### config.mk
export PLATFORM = ihp-sg13g2
export DESIGN_NAME = writeback_unit_flat
export DESIGN_NICKNAME = d
export VERILOG_FILES = /design/src/rtl/writeback_unit_if.sv /design/src/rtl/writeback_unit.sv /design/src/flat_wrapper.sv
export SDC_FILE = /design/constraint.sdc
export NUM_CORES = 1
export LEC_CHECK = 0
export BUFFER_PORTS_ARGS = -buffer_cell sg13g2_buf_2
export CAP_MARGIN = 15
export CELL_PAD_IN_SITES_DETAIL_PLACEMENT = 2
export CELL_PAD_IN_SITES_GLOBAL_PLACEMENT = 2
export CORE_ASPECT_RATIO = 0.8
export CORE_MARGIN = 17
export CORE_UTILIZATION = 30
export DETAILED_ROUTE_END_ITERATION = 10
export PLACE_DENSITY = 0.77
export SLEW_MARGIN = 15
export SYNTH_ARGS = -nofsm -noshare
export SYNTH_HDL_FRONTEND = slang
export SYNTH_SLANG_ARGS = --single-unit
### constraint.sdc
create_clock -name clk -period 1.3 [get_ports clk]
set_input_delay 0.13 -clock clk [delete_from_list [all_inputs] [get_ports clk]]
set_output_delay 0.13 -clock clk [all_outputs]
set_load 0.01 [all_outputs]
### src/rtl/writeback_unit_if.sv
// Writeback stage bundle: instruction fields from MEM,
// load response, and the stall back to upstream.
interface writeback_unit_if #(
  parameter int XLEN = 32
);
  logic            valid_WB;
  logic [1:0]      result_set_WB;
  logic            reg_write_WB;
  logic [4:0]      rd_WB;
  logic [2:0]      funct3_WB;
  logic [XLEN-1:0] alu_result_WB;
  logic [XLEN-1:0] imm_ext_WB;
  logic [XLEN-1:0] pcPlus4_WB;
  logic            mem_rsp_valid;
  logic [XLEN-1:0] mem_rsp_data;
  logic            stall_WB;

  modport master (
    output valid_WB, result_set_WB, reg_write_WB,
    output rd_WB, funct3_WB, alu_result_WB,
    output imm_ext_WB, pcPlus4_WB,
    output mem_rsp_valid, mem_rsp_data,
    input  stall_WB
  );

  modport slave (
    input  valid_WB, result_set_WB, reg_write_WB,
    input  rd_WB, funct3_WB, alu_result_WB,
    input  imm_ext_WB, pcPlus4_WB,
    input  mem_rsp_valid, mem_rsp_data,
    output stall_WB
  );
endinterface

### src/rtl/writeback_unit.sv
// Writeback stage: result select, load extraction,
// memory-wait stall, registered RF write, retire counter.
module writeback_unit #(
  parameter int XLEN  = 32,
  parameter int CNT_W = 64
) (
  input  logic             clk,
  input  logic             reset,
  writeback_unit_if.slave  wb,
  output logic             rf_we,
  output logic [4:0]       rf_waddr,
  output logic [XLEN-1:0]  rf_wdata,
  output logic [CNT_W-1:0] retired_count
);
  localparam int OW = (XLEN == 64) ? 3 : 2;

  typedef enum logic {IDLE, WAIT_MEM} state_t;

  state_t          state_q, state_d;
  logic            is_load, commit, stall;
  logic [2:0]      off_b, off_h, off_w;
  logic [XLEN-1:0] sh_b, sh_h, sh_w;
  logic [XLEN-1:0] ld_val, res;

  assign is_load = wb.valid_WB &&
                   (wb.result_set_WB == 2'b01);
  assign wb.stall_WB = stall;

  // next state, stall and commit decision
  always_comb begin
    state_d = state_q;
    stall   = 1'b0;
    commit  = 1'b0;
    unique case (state_q)
      IDLE: begin
        if (is_load && !wb.mem_rsp_valid) begin
          state_d = WAIT_MEM;
          stall   = 1'b1;
        end else begin
          commit = wb.valid_WB;
        end
      end
      WAIT_MEM: begin
        if (wb.mem_rsp_valid) begin
          state_d = IDLE;
          commit  = 1'b1;
        end else begin
          stall = 1'b1;
        end
      end
      default: state_d = IDLE;
    endcase
  end

  // byte offsets, aligned down per access size
  always_comb begin
    off_b = '0;
    off_b[OW-1:0] = wb.alu_result_WB[OW-1:0];
    off_h = off_b & 3'b110;
    off_w = off_b & 3'b100;
  end

  assign sh_b = wb.mem_rsp_data >> {off_b, 3'b000};
  assign sh_h = wb.mem_rsp_data >> {off_h, 3'b000};
  assign sh_w = wb.mem_rsp_data >> {off_w, 3'b000};

  // load size and sign extension
  always_comb begin
    ld_val = XLEN'($signed(sh_w[31:0]));
    unique case (wb.funct3_WB)
      3'b000: ld_val = XLEN'($signed(sh_b[7:0]));
      3'b001: ld_val = XLEN'($signed(sh_h[15:0]));
      3'b100: ld_val = XLEN'(sh_b[7:0]);
      3'b101: ld_val = XLEN'(sh_h[15:0]);
      3'b110: ld_val = XLEN'(sh_w[31:0]);
      3'b011: begin
        if (XLEN == 64) ld_val = wb.mem_rsp_data;
      end
      default: ;
    endcase
  end

  // result source select
  always_comb begin
    res = wb.alu_result_WB;
    unique case (wb.result_set_WB)
      2'b00: res = wb.alu_result_WB;
      2'b01: res = ld_val;
      2'b10: res = wb.pcPlus4_WB;
      2'b11: res = wb.imm_ext_WB;
      default: ;
    endcase
  end

  // state register
  always_ff @(posedge clk) begin
    if (reset) state_q <= IDLE;
    else       state_q <= state_d;
  end

  // registered RF write; addr/data hold when idle
  always_ff @(posedge clk) begin
    if (reset) begin
      rf_we    <= 1'b0;
      rf_waddr <= '0;
      rf_wdata <= '0;
    end else if (commit) begin
      rf_we    <= wb.reg_write_WB &&
                  (wb.rd_WB != 5'd0);
      rf_waddr <= wb.rd_WB;
      rf_wdata <= res;
    end else begin
      rf_we <= 1'b0;
    end
  end

  // retired-instruction counter, wraps naturally
  always_ff @(posedge clk) begin
    if (reset)       retired_count <= '0;
    else if (commit) retired_count <= retired_count + 1'b1;
  end
endmodule

### src/flat_wrapper.sv
// flat-port wrapper written by rule: the top's interface ports become plain ports
module writeback_unit_flat 
#(
  parameter int XLEN  = 32,
  parameter int CNT_W = 64
)
  (clk, reset, rf_we, rf_waddr, rf_wdata, retired_count, wb_valid_WB, wb_result_set_WB, wb_reg_write_WB, wb_rd_WB, wb_funct3_WB, wb_alu_result_WB, wb_imm_ext_WB, wb_pcPlus4_WB, wb_mem_rsp_valid, wb_mem_rsp_data, wb_stall_WB);
  writeback_unit_if #(.XLEN(XLEN)) wb_i ();
  input  logic clk;
  input  logic reset;
  output logic rf_we;
  output logic [4:0] rf_waddr;
  output logic [XLEN-1:0] rf_wdata;
  output logic [CNT_W-1:0] retired_count;
  input wire logic [$bits(wb_i.valid_WB)-1:0] wb_valid_WB;
  input wire logic [$bits(wb_i.result_set_WB)-1:0] wb_result_set_WB;
  input wire logic [$bits(wb_i.reg_write_WB)-1:0] wb_reg_write_WB;
  input wire logic [$bits(wb_i.rd_WB)-1:0] wb_rd_WB;
  input wire logic [$bits(wb_i.funct3_WB)-1:0] wb_funct3_WB;
  input wire logic [$bits(wb_i.alu_result_WB)-1:0] wb_alu_result_WB;
  input wire logic [$bits(wb_i.imm_ext_WB)-1:0] wb_imm_ext_WB;
  input wire logic [$bits(wb_i.pcPlus4_WB)-1:0] wb_pcPlus4_WB;
  input wire logic [$bits(wb_i.mem_rsp_valid)-1:0] wb_mem_rsp_valid;
  input wire logic [$bits(wb_i.mem_rsp_data)-1:0] wb_mem_rsp_data;
  output wire logic [$bits(wb_i.stall_WB)-1:0] wb_stall_WB;
  assign wb_i.valid_WB = wb_valid_WB;
  assign wb_i.result_set_WB = wb_result_set_WB;
  assign wb_i.reg_write_WB = wb_reg_write_WB;
  assign wb_i.rd_WB = wb_rd_WB;
  assign wb_i.funct3_WB = wb_funct3_WB;
  assign wb_i.alu_result_WB = wb_alu_result_WB;
  assign wb_i.imm_ext_WB = wb_imm_ext_WB;
  assign wb_i.pcPlus4_WB = wb_pcPlus4_WB;
  assign wb_i.mem_rsp_valid = wb_mem_rsp_valid;
  assign wb_i.mem_rsp_data = wb_mem_rsp_data;
  assign wb_stall_WB = wb_i.stall_WB;
  writeback_unit #(.XLEN(XLEN), .CNT_W(CNT_W)) u_core (.clk(clk), .reset(reset), .wb(wb_i), .rf_we(rf_we), .rf_waddr(rf_waddr), .rf_wdata(rf_wdata), .retired_count(retired_count));
endmodule
Word level (Yosys, flattened, before mapping)

Index checks and enable logic that the tools add are counted.
W data, S select, Z words.

Bits in registers: 103
Output and inout port bits: 103
Bits of input ports: 143
Word-level logic and storage cells: 32

Muxes and demuxes: 8
Shift-type cells: 2
Equal/unequal tests: 6
Add/subtract/negate cells: 1
Reduce and logical (&&, ||, !) cells: 8
Bitwise logic cells: 2

Operators by type and width:

| cell                    | count |
|---|---|
| $pmux W32 S4            | 2 |
| $add A64 B1 Y64 const B | 1 |
| $shr A32 B5 Y16         | 1 |
| $shr A32 B5 Y8          | 1 |
| $eq A3 B3 Y1 const B    | 2 |
| $reduce_bool A5 Y1      | 1 |
| $eq A2 B2 Y1 const B    | 2 |
| $mux W1                 | 4 |
| $pmux W1 S2             | 2 |
| $eq A3 B1 Y1 const B    | 1 |
| $logic_and A1 B1 Y1     | 3 |
| $logic_not A3 Y1        | 1 |
| $eq A2 B1 Y1 const B    | 1 |
| $logic_not A2 Y1        | 1 |
| $not A1 Y1              | 2 |
| $reduce_or A2 Y1        | 1 |
| $logic_not A1 Y1        | 1 |

Depth between registers and ports, before layout

Gate-level depths: netlist of the first run.

Depth in word-level cells: 7
Gate-level depth with buffers: 10

Least setup slack after synthesis of the first run

No wires, ideal clock.

Path kind: reg2reg
Start point: register u_core.retired_count[5]
End point: register u_core.retired_count[58]
Data arrival time: 1.205 ns
Setup time: 0.122 ns
Path slack: -0.027 ns
Cell stages (with the launch flop): 9
Clock period less this slack: 1.327 ns
Cell sequence: dfrbpq_1 nand4_1 or2_1 buf_4 or4_1 buf_4 buf_8 nor4_2 mux2_1

Word-level cells in the longest chain between the ends: 1

RTL lines:

| element                | RTL line              | source |
|---|---|---|
| from (decl)            | writeback_unit.sv:13  | `output logic [CNT_W-1:0] retired_count` |
| from (signal assigned) | writeback_unit.sv:120 | `else if (commit) retired_count <= retired_count + 1'b1;` |
| $add A64 B1 Y64        | writeback_unit.sv:120 |  |

Every way passes these cells.
A chain may end at the register's enable or synchronous reset.

Worst setup path after layout of the first run

Start point: register u_core.state_q
End point: register u_core.retired_count[50]

Word-level cells in the longest chain between the ends: 2

RTL lines:

| element                | RTL line             | source |
|---|---|---|
| from (decl)            | writeback_unit.sv:19 | `state_t state_q, state_d;` |
| from (signal assigned) | writeback_unit.sv:98 | `else state_q <= state_d;` |
| $not A1 Y1             | --                   |  |
| $pmux W1 S2 *          | writeback_unit.sv:34 | `unique case (state_q)` |

Every way passes the cells marked *; elsewhere a longest branch is shown, timed or not.

==> impl_metrics.csv, run 1 <==
group,metric,value,unit
outcome,outcome,"finished, violations left",
outcome,violations,"max-fanout violations, negative setup slack",
timing,whs,0.0755,ns
clock_network,clkTransAtPathRegs,0.03,ns
yosys,netlist_area,0.0121,mm2
timing,fin_ws,-0.0965,ns
placement,routabilityCongestion,0.533,
power,p_leak,1390,nW
route,route.layer.metal2.wl,22.9,mm
grt,grt_pass1_vias,7967,
layout,seq_area,0.00507,mm2
timing,rsz0062_at_grt,"true",
floorplanning,die_h,214,um
floorplanning,dieArea,0.0552,mm2
yosys,yosys_warnings,1,
timing,setup_viol,34,
setup_path,crit_type,"flop to flop",
layout,final_net_count,1420,
route,route.metal4.wl,570,um
route,wire_per_inst,31.8,um
yosys,ys_types,32,
grt,grt_overflow,0,
floorplanning,io_pins,246,
route,drt_wl_total,41.0,mm
setup_path,crit_fanout,7,
setup_path,worstPathRequired,1.49,ns
route,drtIter0Drc,316,
clock_network,root_buffer,"buf_8",
floorplanning,taps,0,
clock_network,htreeDepth,4,
layout,multi_input_area,0.00623,mm2
layout,synthToLayoutAreaGrowth,46.3,%
grt,grt_pass1_wl,60.0,mm
grt,grt_usage,0.0952,
yosys,syn_inst,765,
power,powerDensity,471,mW/mm2
clock_network,numCtsBuffers,17,
floorplanning,core_area,0.0389,mm2
floorplanning,start_util,0.311,
job,cap_violations,0,
clock_network,clk_path_buf_depth,2,
route,vias,7196,
route,final_antenna_net_count,0,
timing,period_minus_slack,1.40,ns
layout,mostFrequentLayoutCells,"buf_2 (270), buf_1 (153), tiehi (103), dfrbpq_1 (92), inv_1 (88)",
timing,period_share,1.07,
min_path,hold_path.class,"input port to flop",
power,ir_worst_vdd,6.60,mV
route,vias_per_cell,5.58,
yosys,avgSynthCellArea,15.8,um2
layout,nFillCells,2625,
floorplanning,rows,46,
route,drc_errors,0,
layout,diodes,0,
setup_path,end_kind,"flop",
floorplanning,die_x,258,um
yosys,ys_seq_area_frac,0.417,
setup_path,start_kind,"flop",
layout,layout-drive-gt1-share,0.298,
clock_network,cts_tree,"done",
timing,finalHoldViolations,0,
timing,worst_pin_slew,0.243,ns
power,p_total,8.34,mW
placement,portBuffers,245,
timing,final.setup_skew,0.00471,ns
clock_network,clock_latency,0.30,ns
route,first_pass_iters,5,
timing,drv_fanout,1,
layout,final_common_cell,"buf_2",
yosys,ys_ff_latch,103,
grt,antenna_found_initial,0,
setup_path,worstPathArrival,1.58,ns
clock_network,clock_sinks,103,
timing,slew_viol_final,0,
timing,fmax,716,MHz
timing,slew_headroom,0.903,
grt,grt_max_degree,17,
route,route.metal3.wl,17.6,mm
placement,place_hpwl,33.2,mm
[per-layer routing]
metal   vias up  track usage  share of wire
Metal5        -            0              0
Metal4        0            0          0.014
Metal3      110        0.153           0.43
Metal2     3333        0.236           0.56
Metal1     3753            -              -
[state kept, by name (all words and copies together), names as in the netlist]
signal / cells
u_core.retired_count: 64
u_core.rf_waddr: 5
u_core.rf_wdata: 32
u_core.rf_we: 1
u_core.state_q: 1
[area by class of cell]
type | instances | area share
tie cells | 103 | 0.0423
clock buffers | 22 | 0.0444
repair buffers | 456 | 0.248
flip-flops and latches | 103 | 0.286
multi-input cells | 516 | 0.352
inverters | 80 | 0.0247
clock inverters | 9 | 0.00277
[power by group]
group          internal [mW]  total [mW]  switching [mW]
logic                  0.425       0.912           0.487
registers               4.41        4.44          0.0328
clock network           1.91        2.98            1.07
total                   6.74        8.34            1.59
[critical path: stages (launching register included)]
cell      delay, ns
dfrbpq_2       0.19
mux2_1         0.13
o21ai_1        0.11
buf_8          0.12
or4_1          0.23
buf_8          0.10
buf_16         0.08
nor4_2         0.14
mux2_1         0.18
[stage by stage]
stage	util	std cells	TNS, ns	setup slack [ns]	instance area (um2)
after global placement	0.413	1231	-4.35	-0.132	16100
after detailed placement	0.413	1231	-6.19	-0.193	16100
after CTS	0.443	1273	-1.96	-0.0747	17200
after floorplan	-	867	0	0.00315	12800
final	0.455	1289	-1.59	-0.0965	17700
after global routing	0.455	1289	-4.64	-0.162	17700
[synthesized netlist by cell type, drive strengths merged]
cell type / n / area share
or4: 4 / 0.0048
nand2b: 2 / 0.0015
nor2b: 36 / 0.027
a21o: 8 / 0.0084
buf: 65 / 0.052
a22oi: 9 / 0.0081
xnor2: 18 / 0.022
dfrbpq: 103 / 0.42
o21ai: 66 / 0.050
nor3: 20 / 0.019
and3: 4 / 0.0042
or2: 3 / 0.0023
or3: 12 / 0.013
mux2: 74 / 0.11
tiehi: 1 / 0.00060
a21oi: 31 / 0.024
and2: 8 / 0.0060
nand2: 34 / 0.020
nand3: 14 / 0.011
nor4: 26 / 0.030
nor2: 63 / 0.038
inv: 80 / 0.036
a221oi: 64 / 0.077
and4: 4 / 0.0048
nand4: 16 / 0.014
[path summary, 6_finish.rpt]
path / from / end / slack (ns) / cells past startpoint
max: u_core.state_q / u_core.retired_count[50] / -0.1 / 8
min: wb_mem_rsp_valid / u_core.state_q / 0.08 / 3
max reg2reg: u_core.state_q / u_core.retired_count[50] / -0.1 / 8
min reg2reg: u_core.rf_wdata[27] / u_core.rf_wdata[27] / 0.30 / 2
[cells by family (layout without fill, tap and decap cells)]
family | after synthesis | in the layout | synth area share
other cells | 1 | 103 | 0.000600
xor+xnor | 18 | 18 | 0.0216
flops | 103 | 103 | 0.417
buf+inv | 145 | 567 | 0.0881
simple gates | 246 | 246 | 0.195
compound gates | 178 | 178 | 0.167
mux | 74 | 74 | 0.111
[what timing repair did]
action                                  in CTS  in global routing
resized for setup                           34                 55
endpoints found under the setup margin      67                 79
setup buffers                                9                 19
pin swaps                                   18                 34
endpoints found under the hold margin        1                  0
hold buffers                                 2                  0
Power figures use the tool's default switching activity.
==> run 2, diff against run 1 <==
CORE_ASPECT_RATIO = default   (was 0.8)
==> impl_metrics.csv, run 2 (synthesized netlist as in run 1, its figures left out) <==
group,metric,value,unit
outcome,outcome,"finished, violations left",
outcome,violations,"max-fanout violations, negative setup slack",
power,p_total,8.47,mW
timing,slew_headroom,0.885,
layout,synthToLayoutAreaGrowth,50.7,%
floorplanning,start_util,0.307,
placement,routabilityCongestion,0.570,
timing,setup_viol,58,
route,drc_errors,0,
setup_path,start_kind,"flop",
power,powerDensity,465,mW/mm2
route,vias_per_cell,5.67,
power,p_seq_frac,0.525,
timing,final.setup_skew,0.00929,ns
timing,fin_ws,-0.144,ns
timing,period_share,1.11,
timing,period_minus_slack,1.44,ns
setup_path,crit_start,"u_core.retired_count[1]",
placement,place_hpwl,33.2,mm
route,wire_per_inst,32.3,um
min_path,hold_path.class,"input port to flop",
floorplanning,rows,52,
placement,place_inst,1232,
clock_network,clk_path_buf_depth,2,
timing,finalSetupTns,-3.26,ns
timing,finalHoldViolations,0,
timing,rsz0062_at_grt,"true",
layout,final_common_cell,"buf_2",
placement,portBuffers,245,
power,p_leak,1400,nW
power,internal_power,6.85,mW
job,cap_violations,0,
clock_network,root_buffer,"buf_8",
grt,grt_usage,0.0968,
power,clkPwrFrac,0.352,
layout,diodes,0,
clock_network,htreeDepth,4,
route,drtIter0Drc,429,
layout,fin_cells,1312,
route,drt_wl_total,42.4,mm
clock_network,clkTransAtPathRegs,0.03,ns
grt,grt_overflow,0,
floorplanning,io_pins,246,
power,ir_worst_vdd,14.2,mV
route,first_pass_iters,4,
grt,antenna_found_initial,0,
layout,largest_reg_flops,64,
setup_path,worstPathArrival,1.62,ns
grt,grt_pass1_vias,7896,
timing,drv_fanout,1,
setup_path,crit_fanout,7,
setup_path,r2r_cells,8,
layout,largest_registers,"u_core.retired_count x64, u_core.rf_wdata x32, u_core.rf_waddr x5",
power,power_frac_comb,0.122,
clock_network,clock_sinks,103,
power,swShare,0.190,
floorplanning,core_area,0.0393,mm2
setup_path,cp-endpoint,"u_core.retired_count[35]",
clock_network,cts_tree,"done",
layout,layout-drive-gt1-share,0.300,
clock_network,clock_latency,0.31,ns
clock_network,numCtsBuffers,17,
setup_path,end_kind,"flop",
route,route.layer.metal2.wl,24.3,mm
setup_path,r2r-start,"u_core.retired_count[1]",
setup_path,timing.rr.end,"u_core.retired_count[35]",
timing,slew_viol_final,0,
route,final_antenna_net_count,0,
timing,worst_pin_slew,0.287,ns
layout,final_net_count,1442,
floorplanning,dieArea,0.0551,mm2
floorplanning,die_x,235,um
grt,grt_max_degree,17,
setup_path,crit_type,"flop to flop",
floorplanning,taps,0,
timing,fmax,693,MHz
floorplanning,die_h,235,um
setup_path,worstPathRequired,1.47,ns
route,route.metal4.wl,1.34,mm
route,vias,7437,
setup_path,rrSetupSlack,-0.14,ns
power,p_sw,1.61,mW
route,route.metal3.wl,16.8,mm
grt,grt_pass1_wl,60.1,mm
layout,top_register,"u_core.retired_count",
placement,dpl_worst_slack,-0.199,ns
layout,mostFrequentLayoutCells,"buf_2 (272), buf_1 (160), tiehi (103), dfrbpq_1 (93), inv_1 (88)",
## run 2: cell types whose count changed in the layout (fill, tap and decap cells not counted), moves of 3 or more
cell	before	now
buf_8	24	31
a21oi_1	22	25
buf_16	19	26
buf_1	153	160
a21oi_2	9	6
## run 2: area by class of cell
class	count	area, um2
clock buffer	23	793
tie	103	748
sequential	103	5060
inverter	80	437
fill	2669	21100
clock inverter	9	49.0
multi-input combinational	516	6210
timing repair buffer	478	4920
## run 2: per-layer routing
metal | part of all wire | global-route usage
Metal5 | 0.00014 | 0
Metal3 | 0.40 | 0.140
Metal4 | 0.032 | 0.00355
Metal2 | 0.57 | 0.257
## run 2: worst max-delay path, cell delays in order (launching register included)
cell and delay (ns):
dfrbpq_2 0.19, nand4_1 0.12, or2_2 0.19, buf_2 0.15, or4_1 0.21, buf_8 0.10, buf_1 0.08, or3_1 0.16
a21oi_1 0.11
## run 2: worst min path at each step
stage,to,slack (ns),from,cells past startpoint
floorplan,u_core.state_q,0.19,wb_mem_rsp_valid,1
global placement,u_core.rf_wdata[3],0.29,u_core.rf_wdata[3],2
detailed placement,u_core.rf_wdata[28],0.30,u_core.rf_wdata[28],2
CTS,u_core.state_q,0.02,wb_mem_rsp_valid,3
global route,u_core.state_q,0.03,wb_mem_rsp_valid,3
finish,u_core.state_q,0.04,wb_mem_rsp_valid,3
## run 2: metrics by stage
step                      utilization  hold slack (ns)  instance area (um2)
after floorplan                     -            0.189                12800
after global placement          0.408            0.291                16100
after detailed placement        0.408            0.297                16100
after CTS                       0.442           0.0245                17400
after global routing            0.463           0.0305                18200
final                           0.463           0.0450                18200
## run 2: power by group through the flow
stage	registers [mW]	clock network [mW]	logic, mW
3_5_place_dp	4.49	0	0.863
6_report	4.45	2.98	1.03
2_1_floorplan	4.50	0	0.405
4_1_cts	4.45	3.04	0.900
3_3_place_gp	4.49	0	0.837
5_1_grt	4.45	3.18	1.13
## run 2: what timing repair did
item                       CTS  global route
setup endpoints to repair   73            93
hold buffers                 1             0
setup buffers               21            32
pin swaps                   25            41
gates resized for setup     42            74
hold endpoints to repair     1             0
cloned                       0             0
==> run 3, diff against run 2 <==
CORE_UTILIZATION = 35   (was 30)
PLACE_DENSITY = 0.85   (was 0.77)
clock period = 1.85 ns   (was 1.3 ns; I/O delays follow)
==> impl_metrics.csv, run 3 (synthesized netlist as in run 1, its figures left out) <==
group,metric,value,unit
timing,finalSetupTns,0,ns
clock_network,clkTransAtPathRegs,0.03,ns
layout,diodes,0,
setup_path,end_kind,"flop",
placement,place_inst,1132,
timing,period_share,0.903,
grt,grt_overflow,0,
placement,place_hpwl,30.7,mm
clock_network,root_buffer,"buf_8",
clock_network,clk_path_buf_depth,2,
setup_path,worstPathRequired,2.04,ns
clock_network,clock_latency,0.31,ns
timing,slew_headroom,0.858,
timing,final.setup_skew,0.0131,ns
setup_path,crit_type,"flop to flop",
timing,period_minus_slack,1.67,ns
clock_network,cts_tree,"done",
power,ir_worst_vdd,13.6,mV
setup_path,rrSetupSlack,0.18,ns
grt,grt_usage,0.102,
placement,placed_area,0.0151,mm2
floorplanning,io_pins,246,
power,powerDensity,360,mW/mm2
timing,drv_fanout,1,
placement,portBuffers,245,
setup_path,worstPathArrival,1.86,ns
layout,synthToLayoutAreaGrowth,31.4,%
layout,fin_cells,1158,
timing,rsz0062_at_grt,"false",
route,first_pass_iters,4,
route,route.layer.metal2.wl,20.8,mm
grt,grt_pass1_wl,55.9,mm
setup_path,crit_fanout,8,
route,wire_per_inst,32.3,um
layout,layout-drive-gt1-share,0.252,
timing,fmax,599,MHz
setup_path,start_kind,"flop",
layout,final_cell_area,0.0159,mm2
layout,final_common_cell,"buf_2",
clock_network,htreeDepth,4,
timing,finalHoldViolations,0,
layout,seq_area,0.00505,mm2
min_path,hold_path.class,"input port to flop",
floorplanning,dieArea,0.0483,mm2
timing,setup_viol,0,
timing,worst_pin_slew,0.355,ns
grt,grt_max_degree,17,
layout,final_net_count,1294,
power,p_leak,1150,nW
clock_network,numCtsBuffers,17,
grt,grt_pass1_vias,7473,
placement,routabilityCongestion,0.599,
route,route.metal3.wl,15.8,mm
floorplanning,start_util,0.360,
clock_network,post-cts-setup-buffer-count,0,
clock_network,ctsHoldBuffers,0,
route,drt_wl_total,37.4,mm
route,drc_errors,0,
route,vias_per_cell,5.84,
route,vias,6761,
floorplanning,die_h,220,um
layout,top_register,"u_core.retired_count",
floorplanning,core_area,0.0336,mm2
job,cap_violations,0,
route,final_antenna_net_count,0,
route,route.metal4.wl,778,um
layout,multi_input_area,0.00597,mm2
floorplanning,die_x,220,um
outcome,outcome,"finished, violations left",
layout,mostFrequentLayoutCells,"buf_2 (258), dfrbpq_1 (103), tiehi (103), inv_1 (88), mux2_1 (74)",
clock_network,clock_sinks,103,
floorplanning,rows,48,
route,drtIter0Drc,381,
grt,antenna_found_initial,0,
clock_network,cts-resized-gates,0,
outcome,violations,"max-fanout violations",
layout,largest_reg_flops,64,
layout,nFillCells,2286,
layout,largest_registers,"u_core.retired_count x64, u_core.rf_wdata x32, u_core.rf_waddr x5",
floorplanning,taps,0,
timing,slew_viol_final,0,
## run 3: power breakdown
group	internal [mW]	switching, mW	total [mW]
clock network	1.31	0.709	2.02
logic	0.253	0.326	0.579
registers	3.10	0.0264	3.12
total	4.66	1.06	5.72
## run 3: stage by stage
stage	hold WS [ns]	setup WS [ns]	utilization	power (mW)
after CTS	0.0177	0.154	0.473	5.77
after detailed placement	0.297	0.0985	0.449	3.73
after global routing	0.0209	0.0397	0.473	5.92
final	0.0358	0.180	0.473	5.72
after global placement	0.294	0.174	0.449	3.71
after floorplan	0.244	0.520	-	3.45
## run 3: worst paths after layout
check                          start                        to  cells past startpoint
max          u_core.retired_count[2]  u_core.retired_count[56]                      6
min                 wb_mem_rsp_valid            u_core.state_q                      2
max reg2reg  u_core.retired_count[2]  u_core.retired_count[56]                      6
min reg2reg      u_core.rf_wdata[25]       u_core.rf_wdata[25]                      2
## run 3: critical path, cell delays in order (launching register included)
cell	delay, ns
dfrbpq_1	0.24
nand4_1	0.16
or2_1	0.26
or4_1	0.38
buf_1	0.16
nor4_1	0.17
mux2_1	0.20
## run 3: metal layers
layer	part of all wire	track usage
Metal5	0	0
Metal4	0.021	0.000818
Metal3	0.42	0.155
Metal2	0.56	0.266
## run 3: final cells by class
| type | instances | area share |
|---|---|---|
| Sequential cell | 103 | 0.318 |
| Clock inverter | 9 | 0.00308 |
| Multi-Input combinational cell | 516 | 0.376 |
| Inverter | 80 | 0.0275 |
| Clock buffer | 17 | 0.0472 |
| Timing Repair Buffer | 330 | 0.182 |
| Tie cell | 103 | 0.0471 |
